### config.mk
export PLATFORM = ihp-sg13g2
export DESIGN_NAME = data_mem_arbiter_flat
export DESIGN_NICKNAME = d
export VERILOG_FILES = /design/src/rtl/data_mem_arbiter_if.sv /design/src/rtl/data_mem_arbiter.sv /design/src/flat_wrapper.sv
export SDC_FILE = /design/constraint.sdc
export NUM_CORES = 1
export LEC_CHECK = 0
export BUFFER_PORTS_ARGS = -buffer_cell sg13g2_buf_2
export CORE_MARGIN = 18
export CORE_UTILIZATION = 43
export DETAILED_ROUTE_END_ITERATION = 8
export GPL_ROUTABILITY_DRIVEN = 0
export PLACE_DENSITY = 0.82
export SETUP_SLACK_MARGIN = 0.02
export SYNTH_ARGS = -nofsm -noshare
export SYNTH_HDL_FRONTEND = slang
export SYNTH_SLANG_ARGS = --single-unit
export TNS_END_PERCENT = 20
### constraint.sdc
create_clock -name clk -period 1.34 [get_ports clk]
set_input_delay 0.201 -clock clk [delete_from_list [all_inputs] [get_ports clk]]
set_output_delay 0.201 -clock clk [all_outputs]
set_load 0.03 [all_outputs]
### src/rtl/data_mem_arbiter_if.sv
// Bus bundle between the two data-memory requesters, the arbiter and the RAM.
// The arbiter takes the slave view; the requesters/RAM side takes the master view.
interface data_mem_arbiter_if #(
    parameter int DATA_BITS = 64,
    parameter int ADDR_BITS = 64
);
    logic                 p0_req;
    logic                 p0_we;
    logic [ADDR_BITS-1:0] p0_addr;
    logic [DATA_BITS-1:0] p0_wdata;
    logic                 p0_ack;
    logic                 p0_err;
    logic [DATA_BITS-1:0] p0_rdata;
    logic                 p0_stall;

    logic                 p1_req;
    logic                 p1_we;
    logic [ADDR_BITS-1:0] p1_addr;
    logic [DATA_BITS-1:0] p1_wdata;
    logic                 p1_ack;
    logic                 p1_err;
    logic [DATA_BITS-1:0] p1_rdata;

    logic                 mem_en;
    logic                 mem_wr;
    logic [ADDR_BITS-1:0] mem_addr;
    logic [DATA_BITS-1:0] mem_wdata;
    logic [DATA_BITS-1:0] mem_rdata;

    modport slave (
        input  p0_req, p0_we, p0_addr, p0_wdata,
        input  p1_req, p1_we, p1_addr, p1_wdata,
        input  mem_rdata,
        output p0_ack, p0_err, p0_rdata, p0_stall,
        output p1_ack, p1_err, p1_rdata,
        output mem_en, mem_wr, mem_addr, mem_wdata
    );

    modport master (
        output p0_req, p0_we, p0_addr, p0_wdata,
        output p1_req, p1_we, p1_addr, p1_wdata,
        output mem_rdata,
        input  p0_ack, p0_err, p0_rdata, p0_stall,
        input  p1_ack, p1_err, p1_rdata,
        input  mem_en, mem_wr, mem_addr, mem_wdata
    );
endinterface

### src/rtl/data_mem_arbiter.sv
// Round-robin arbiter/sequencer sharing one synchronous-read data RAM between the
// CPU MEM stage (port 0) and the loader (port 1); one access per IDLE-ISSUE-RESP pass.
module data_mem_arbiter #(
    parameter int DATA_BITS     = 64,
    parameter int ADDR_BITS     = 64,
    parameter int MEM_ADDR_BITS = 10
) (
    input  logic                clk,
    input  logic                rst_n,
    data_mem_arbiter_if.slave   bus
);

    typedef enum logic [1:0] {IDLE, ISSUE, RESP} state_t;

    state_t               state_q;
    logic                 lastGrant_q;
    logic                 winner_q;
    logic                 err_q;
    logic                 p0Ack_q;
    logic                 p1Ack_q;
    logic                 memEn_q;
    logic                 memWr_q;
    logic [ADDR_BITS-1:0] memAddr_q;
    logic [DATA_BITS-1:0] memWdata_q;

    logic                 winner_d;
    logic                 selWe_d;
    logic [ADDR_BITS-1:0] selAddr_d;
    logic [DATA_BITS-1:0] selWdata_d;
    logic                 inRange_d;

    // Under contention the port that did not win last time is served.
    always_comb begin
        winner_d = bus.p1_req;
        if (bus.p0_req && bus.p1_req) begin
            winner_d = ~lastGrant_q;
        end
        selWe_d    = winner_d ? bus.p1_we    : bus.p0_we;
        selAddr_d  = winner_d ? bus.p1_addr  : bus.p0_addr;
        selWdata_d = winner_d ? bus.p1_wdata : bus.p0_wdata;
        inRange_d  = (selAddr_d[ADDR_BITS-1:MEM_ADDR_BITS] == '0);
    end

    always_ff @(posedge clk or negedge rst_n) begin
        if (!rst_n) begin
            state_q     <= IDLE;
            lastGrant_q <= 1'b1;
            winner_q    <= 1'b0;
            err_q       <= 1'b0;
            p0Ack_q     <= 1'b0;
            p1Ack_q     <= 1'b0;
            memEn_q     <= 1'b0;
            memWr_q     <= 1'b0;
            memAddr_q   <= '0;
            memWdata_q  <= '0;
        end else begin
            case (state_q)
                IDLE: begin
                    if (bus.p0_req || bus.p1_req) begin
                        winner_q    <= winner_d;
                        lastGrant_q <= winner_d;
                        memEn_q     <= inRange_d;
                        memWr_q     <= inRange_d & selWe_d;
                        memAddr_q   <= selAddr_d;
                        memWdata_q  <= selWdata_d;
                        err_q       <= ~inRange_d;
                        state_q     <= ISSUE;
                    end
                end
                ISSUE: begin
                    memEn_q <= 1'b0;
                    memWr_q <= 1'b0;
                    p0Ack_q <= ~winner_q;
                    p1Ack_q <= winner_q;
                    state_q <= RESP;
                end
                RESP: begin
                    p0Ack_q <= 1'b0;
                    p1Ack_q <= 1'b0;
                    err_q   <= 1'b0;
                    state_q <= IDLE;
                end
                default: begin
                    state_q <= IDLE;
                end
            endcase
        end
    end

    assign bus.mem_en    = memEn_q;
    assign bus.mem_wr    = memWr_q;
    assign bus.mem_addr  = memAddr_q;
    assign bus.mem_wdata = memWdata_q;

    // Read data is passed straight from the RAM output while the ack is up.
    assign bus.p0_ack   = p0Ack_q;
    assign bus.p0_err   = p0Ack_q & err_q;
    assign bus.p0_rdata = (p0Ack_q && !err_q) ? bus.mem_rdata : '0;
    assign bus.p1_ack   = p1Ack_q;
    assign bus.p1_err   = p1Ack_q & err_q;
    assign bus.p1_rdata = (p1Ack_q && !err_q) ? bus.mem_rdata : '0;
    assign bus.p0_stall = bus.p0_req & ~p0Ack_q;

endmodule

### src/flat_wrapper.sv
// flat-port wrapper written by rule: the top's interface ports become plain ports
module data_mem_arbiter_flat 
#(
    parameter int DATA_BITS     = 64,
    parameter int ADDR_BITS     = 64,
    parameter int MEM_ADDR_BITS = 10
)
  (clk, rst_n, bus_p0_req, bus_p0_we, bus_p0_addr, bus_p0_wdata, bus_p1_req, bus_p1_we, bus_p1_addr, bus_p1_wdata, bus_mem_rdata, bus_p0_ack, bus_p0_err, bus_p0_rdata, bus_p0_stall, bus_p1_ack, bus_p1_err, bus_p1_rdata, bus_mem_en, bus_mem_wr, bus_mem_addr, bus_mem_wdata);
  data_mem_arbiter_if #(.DATA_BITS(DATA_BITS), .ADDR_BITS(ADDR_BITS)) bus_i ();
  input  logic clk;
  input  logic rst_n;
  input wire logic [$bits(bus_i.p0_req)-1:0] bus_p0_req;
  input wire logic [$bits(bus_i.p0_we)-1:0] bus_p0_we;
  input wire logic [$bits(bus_i.p0_addr)-1:0] bus_p0_addr;
  input wire logic [$bits(bus_i.p0_wdata)-1:0] bus_p0_wdata;
  input wire logic [$bits(bus_i.p1_req)-1:0] bus_p1_req;
  input wire logic [$bits(bus_i.p1_we)-1:0] bus_p1_we;
  input wire logic [$bits(bus_i.p1_addr)-1:0] bus_p1_addr;
  input wire logic [$bits(bus_i.p1_wdata)-1:0] bus_p1_wdata;
  input wire logic [$bits(bus_i.mem_rdata)-1:0] bus_mem_rdata;
  output wire logic [$bits(bus_i.p0_ack)-1:0] bus_p0_ack;
  output wire logic [$bits(bus_i.p0_err)-1:0] bus_p0_err;
  output wire logic [$bits(bus_i.p0_rdata)-1:0] bus_p0_rdata;
  output wire logic [$bits(bus_i.p0_stall)-1:0] bus_p0_stall;
  output wire logic [$bits(bus_i.p1_ack)-1:0] bus_p1_ack;
  output wire logic [$bits(bus_i.p1_err)-1:0] bus_p1_err;
  output wire logic [$bits(bus_i.p1_rdata)-1:0] bus_p1_rdata;
  output wire logic [$bits(bus_i.mem_en)-1:0] bus_mem_en;
  output wire logic [$bits(bus_i.mem_wr)-1:0] bus_mem_wr;
  output wire logic [$bits(bus_i.mem_addr)-1:0] bus_mem_addr;
  output wire logic [$bits(bus_i.mem_wdata)-1:0] bus_mem_wdata;
  assign bus_i.p0_req = bus_p0_req;
  assign bus_i.p0_we = bus_p0_we;
  assign bus_i.p0_addr = bus_p0_addr;
  assign bus_i.p0_wdata = bus_p0_wdata;
  assign bus_i.p1_req = bus_p1_req;
  assign bus_i.p1_we = bus_p1_we;
  assign bus_i.p1_addr = bus_p1_addr;
  assign bus_i.p1_wdata = bus_p1_wdata;
  assign bus_i.mem_rdata = bus_mem_rdata;
  assign bus_p0_ack = bus_i.p0_ack;
  assign bus_p0_err = bus_i.p0_err;
  assign bus_p0_rdata = bus_i.p0_rdata;
  assign bus_p0_stall = bus_i.p0_stall;
  assign bus_p1_ack = bus_i.p1_ack;
  assign bus_p1_err = bus_i.p1_err;
  assign bus_p1_rdata = bus_i.p1_rdata;
  assign bus_mem_en = bus_i.mem_en;
  assign bus_mem_wr = bus_i.mem_wr;
  assign bus_mem_addr = bus_i.mem_addr;
  assign bus_mem_wdata = bus_i.mem_wdata;
  data_mem_arbiter #(.DATA_BITS(DATA_BITS), .ADDR_BITS(ADDR_BITS), .MEM_ADDR_BITS(MEM_ADDR_BITS)) u_core (.clk(clk), .rst_n(rst_n), .bus(bus_i));
endmodule
==> results of run 1 <==
==> Yosys cell counts (4+ instances only) <==
library cell,instances,area (sq um)
buf_2,8,72.58
inv_1,76,413.7
a21o_1,4,50.80
nand4_1,6,65.32
nor4_1,27,293.9
a22oi_1,75,813.6
buf_8,15,353.8
o21ai_1,79,716.7
and2_1,131,1188
buf_4,8,116.1
dfrbpq_1,137,6711
mux2_1,109,1978
buf_1,21,152.4
nor2b_1,5,45.36
==> worst max path at each step <==
stage	startpoint	to	slack (ps)	depth (start not counted)
2_1_floorplan	u_core.bus.p0_ack	bus_p0_rdata[10]	260	4
3_3_place_gp	bus_p1_addr[12]	u_core.err_q	-120	7
3_5_place_dp	bus_p1_addr[12]	u_core.err_q	-110	7
4_1_cts	u_core.bus.p1_ack	bus_p1_rdata[54]	-30	6
5_1_grt	u_core.err_q	bus_p0_rdata[1]	-130	6
6_report	u_core.err_q	bus_p0_rdata[1]	-80	6
==> metal layers <==
metal / vias up / GRT usage, % / share of wire (%)
Metal4: 12 / 1.215 / 10
Metal5: - / 0.03896 / 0.20
Metal3: 686 / 23.15 / 42
Metal2: 4398 / 38.45 / 47
Metal1: 4043 / - / -
==> critical path: cells and delay by family, from the launching register on <==
kind | cells | cell delay (ps)
flip-flops | 1 | 220
AND/OR/NAND/NOR | 2 | 240
buffers and inverters | 4 | 390
==> metrics by stage <==
step	area, sq um	setup TNS [ps]
global placement	18900	-332.8
global route	22990	-7766
floorplan	13210	0
finish	22990	-2455
CTS	21910	-325.0
detailed placement	18910	-895.0
==> cells by family (layout without fill, tap and decap cells) <==
family | after synthesis | count (layout) | share of synthesized area (%)
and+or+nand+nor | 183 | 183 | 13.15
AOI/OAI and AO/OA | 159 | 159 | 12.04
DFF | 137 | 137 | 50.84
buffers and inverters | 130 | 848 | 8.878
muxes | 109 | 109 | 14.98
xor gates and xnor gates | 1 | 1 | 0.1099
==> cell usage in the layout, fill, tap and decap left out, types with 4 or more instances in the layout <==
master    count
buf_1        66
and2_2       58
dfrbpq_1    134
buf_4         9
and2_1       73
a21o_1        4
nor4_1       27
inv_1        85
mux2_1      109
a22oi_1      75
buf_2       481
buf_8       182
nand4_1       6
buf_16       24
o21ai_1      79
==> report_power, final <==
part / total (W) / switching, W / internal (W)
clock: 0.00509 / 0.00153 / 0.00355
sequential: 0.00909 / 0.000766 / 0.00833
combinational: 0.0116 / 0.00632 / 0.00530
total: 0.0258 / 0.00862 / 0.0172
==> timing repair <==
action                                  in CTS  in global routing
endpoints found under the setup margin     132                183
setup buffers                                6                  0
pin swaps                                   41                 46
resized for setup                          202                172
==> area by class of cell <==
type,instances,area [sq um],share of cell area [%]
timing repair buffer,713,8851,38.50
sequential,137,6717,29.22
multi-input combinational,452,5434,23.64
clock buffer,49,1504,6.544
inverter,77,431.8,1.879
clock inverter,9,48.99,0.2131
==> results.md, run 1 <==
* CTS tree: built
* H-tree depth at 5
* Worst Path Required at 1140 ps
* Largest net degree at the start of global routing at 17
* Final Core Density at 75.66%
* Global-route wire length before repair at 74400 um
* Final ANT Viol Nets at 0
* Clk slew on worst S/H paths at 30 ps
* Die Height at 211.2 um
* Worst r2r src: u_core.state_q[0]
* Clock Sinks at 137
* CTS Buffer Depth at 3
* Slew Limit Headroom at 89.69%
* WHS Path Cells at 3
* Yosys Warn Count at 1
* Crit end category: output port
* Crit-path slowest cell: dfrbpq_2
* Hold buffers post-CTS at 0
* Max FO, Critical Path at 7
* Initial Utilization at 43.47%
* VDD IR max at 0.02658 V
* Die area at 44620 sq um
* Routed length per instance at 40.64 um
* Ys flop type: dfrbpq_1
* Vias in the first global route at 8688
* Routed wl Metal4 at 5948 um
* R2r setup slk at 90 ps
* Initial DRC count at 893
* Total GRT Usage at 15.24%
* Die X-Extent at 211.2 um
* Total CTS buffers at 49
* Synth Net Count at 1045
* Max-slew violation count at 0
* Max-fanout violation count at 1
* PD cells at 1122 nW/um^2
* Diode count at 0
* Synth unique cells at 26
* Worst skew pair latency at 360 ps
* Post-Route WL at 58400 um
* Setup violators final at 78
* Slew @ Worst Pin at 258.6 ps
* Violated checks: max-fanout violations, negative setup slack
* Syn Std Cell Area at 13210 sq um
* Min Hold Slack at 41.37 ps
* Metal3 WL post-DR at 24810 um
* Port bufs at 588
* Remaining Overflow, GRT at 0
* Fin. Hold Viols at 0
* DR vias/cell at 6.360
* IO Count at 589
* Core area at 30380 sq um
* Critical Path AT at 1220 ps
* Final Total Pwr at 0.02579 W
* Crit Reg-Reg Endpoint: u_core.bus.mem_wdata[57]
* Clk root buf: buf_8
* Setup skew after layout at 4.267 ps
* Hold WC Path Type: input port to flop
* # fillers at 1080
* Post-DP HPWL at 42240 um
* Pre-CTS setup slack at -107.9 ps
* CP startpoint kind: flop
* Worst Hold End: u_core.bus.mem_wdata[35]
* Largest stage delay on the critical path at 220 ps
* Synth-to-layout area growth at 74.07%
* Detailed-route via count at 9139
* Status: finished with violations
* Row count at 46
* DRC Markers at 0
* Leak pwr at 783.0 nW
* Final nets at 1756
* Hold_sp: bus_p0_wdata[35]
* Syn Area/Cell at 18.37 sq um
* #FFs+latches synth at 137
* Finished Layout Cells at 1437
* Tmin final at 1417 ps
* Share of cells above drive strength 1 at 53.24%
* Tap Count at 0
* Crit-path cells: nor2b_2 > buf_8 > buf_8 > buf_8 > and2_1 > buf_8
* Share of the clock period used by the worst path at 105.7%
* Final setup margin at -77.00 ps
* Max Freq at 705.7 MHz
* Syn Inst Count at 719
* Antenna violations before repair at 0
* Setup CP Type: flop to output port
* Placed cells at 1373
* CP dominant cell by count: buf_8
* Max_cap viols at 0
* R2R cell count at 7
* DRT Pass-1 Iters at 5
* RSZ-0062 raised after global routing: yes
* Wl on Metal2 at 27520 um
* Post-synthesis sequential area ratio at 50.84%
No activity file was read; power rests on OpenSTA's default activity.
==> run 2, diff against run 1 <==
Settings changed: PLACE_DENSITY 0.82 to not set, PLACE_DENSITY_LB_ADDON set to 0.15.
==> run 2 against run 1 <==
Compared with the run above:
- the run still ends with max-fanout violations, negative setup slack unresolved
- clock power is essentially flat
- hold slack lost 13 ps
- setup slack gained 1.4 ps
- final area grew 0.55%
- combinational power is essentially flat
- clock skew grew 8.5 ps
- sequential share of layout area shrank 0.17 points
- register-to-register slack is essentially flat
- wire length grew 0.20%
- fmax grew 0.10%
- final cell count grew 1.3%
- critical endpoint is now bus_p0_rdata[5]
==> results.md, run 2 (synthesized netlist as in run 1, its figures left out) <==
* Net Sw Power at 0.008578 W
* Total GRT Usage at 15.57%
* IO Count at 589
* Most frequent cells in the layout: buf_2 (487), buf_8 (184), dfrbpq_1 (135), mux2_1 (109), inv_1 (85)
* Finished Layout Cells at 1456
* Detailed-route via count at 9032
* Hold WC Path Type: input port to flop
* Setup skew after layout at 12.76 ps
* Max-slew violation count at 0
* Switch share at 33.31%
* Placed cells at 1386
* Fin. Hold Viols at 0
* Final Core Density at 76.08%
* PD cells at 1114 nW/um^2
* CP dominant cell by count: buf_8
* Leak pwr at 748.5 nW
* Combinational share of power at 45.3%
* Violated checks: max-fanout violations, negative setup slack
* Initial Utilization at 43.47%
* Port bufs at 588
* # fillers at 1197
* CTS Buffer Depth at 3
* Clk slew on worst S/H paths at 30 ps
* Share of the clock period used by the worst path at 105.6%
* Final TNS setup at -1168 ps
* Internal at 0.01717 W
* DR vias/cell at 6.203
* Slew @ Worst Pin at 317.4 ps
* Setup CP Type: flop to output port
* Initial DRC count at 751
* Worst Path Required at 1140 ps
* Setup violators final at 65
* Routed length per instance at 40.19 um
* Global-route wire length before repair at 74960 um
* Tap Count at 0
* RSZ-0062 raised after global routing: yes
* Largest net degree at the start of global routing at 17
* Clk pwr share at 19.7%
* H-tree depth at 5
* Multi-input gate area at 5414 sq um
* VDD IR max at 0.01768 V
* Crit end category: output port
* Core area at 30380 sq um
* Slew Limit Headroom at 87.34%
* Share of cells above drive strength 1 at 51.99%
* Final setup margin at -75.55 ps
* Remaining Overflow, GRT at 0
* Most common cell after layout, fill and taps aside: buf_2
* Sequential cell area at 6715 sq um
* CP startpoint kind: flop
* CTS tree: built
* Critical Path AT at 1210 ps
* Final nets at 1775
* Vias in the first global route at 8659
* Post-DP HPWL at 41870 um
* Post-Route WL at 58510 um
* Max Freq at 706.4 MHz
* Flop pwr share at 35.0%
* Die Height at 211.2 um
* Pre-CTS setup slack at -12.41 ps
* Tmin final at 1416 ps
* DRT Pass-1 Iters at 4
* Max FO, Critical Path at 6
* Antenna violations before repair at 0
* Max-fanout violation count at 1
* Total CTS buffers at 49
* Largest stage delay on the critical path at 190 ps
* Highest routed layer: Metal5
* Status: finished with violations
* Crit-path cells: nor2b_2 > buf_8 > buf_16 > buf_8 > and2_1 > buf_8
* DRC Markers at 0
* Crit-path slowest cell: dfrbpq_1
* Max_cap viols at 0
* Clock Sinks at 137
* Wl on Metal2 at 28190 um
* Metal3 WL post-DR at 24790 um
* Die area at 44620 sq um
* Worst skew pair latency at 370 ps
* Diode count at 0
* Final ANT Viol Nets at 0
* Die X-Extent at 211.2 um
* Synth-to-layout area growth at 75.03%
* Row count at 46
* Clk root buf: buf_8
* Routed wl Metal4 at 5480 um
run 2: cell types whose count changed in the layout (fill, tap and decap cells not counted), sizes merged:
cell,before,now
buf,762,778
dlygate4sd3,0,3
run 2: cell type report:
class                           instances  share of cell area, %
Timing Repair Buffer                  732                  38.94
Multi-Input combinational cell        452                  23.42
Clock inverter                          9                 0.2119
Sequential cell                       137                  29.05
Clock buffer                           49                  6.508
Inverter                               77                  1.868
run 2: what timing repair did:
item | in CTS | in global routing
hold buffers | 0 | 3
gates cloned | 0 | 0
resized for setup | 268 | 93
setup buffers | 7 | 2
pin swaps | 80 | 31
setup endpoints to repair | 127 | 127
hold endpoints to repair | 0 | 3
run 2: worst paths after layout:
check / depth (start not counted) / startpoint / endpoint / slack [ps]
hold reg to reg: 2 / u_core.bus.mem_addr[6] / u_core.bus.mem_addr[6] / 300
max in group asynchronous: 3 / rst_n / u_core.bus.mem_wdata[16] / 750
min in group asynchronous: 2 / rst_n / u_core.bus.mem_addr[57] / 200
setup reg to reg: 7 / u_core.state_q[0] / u_core.bus.mem_wdata[59] / 90
setup / recovery: 6 / u_core.bus.p0_ack / bus_p0_rdata[5] / -80
hold / removal: 3 / bus_p0_wdata[41] / u_core.bus.mem_wdata[41] / 30
run 2: power groups by stage:
stage	clock [W]	sequential (W)	combinational, W
floorplan	0	0.0106	0.00414
global placement	0	0.00896	0.00935
detailed placement	0	0.00900	0.00940
CTS	0.00508	0.00898	0.0108
global route	0.00530	0.00916	0.0122
finish	0.00508	0.00902	0.0117
run 2: worst max-delay path, delay by kind of cell (launching register included):
family,cells,cell delay (ps)
buffers and inverters,4,370
AND/OR/NAND/NOR,2,280
flip-flops,1,190
run 2: per-stage QoR:
stage / cell area [sq um] / hold slack [ps] / power (W)
floorplan: 13210 / 289.1 / 0.01477
global placement: 18990 / 288.1 / 0.01831
detailed placement: 18990 / 290.6 / 0.01840
CTS: 22520 / 7.726 / 0.02489
global route: 23110 / 0.2812 / 0.02664
finish: 23110 / 28.56 / 0.02575
run 2: metal layers:
layer	GRT usage [%]	vias up
Metal4	1.822	16
Metal2	38.29	4325
Metal5	0	-
Metal1	-	4080
Metal3	24.00	611
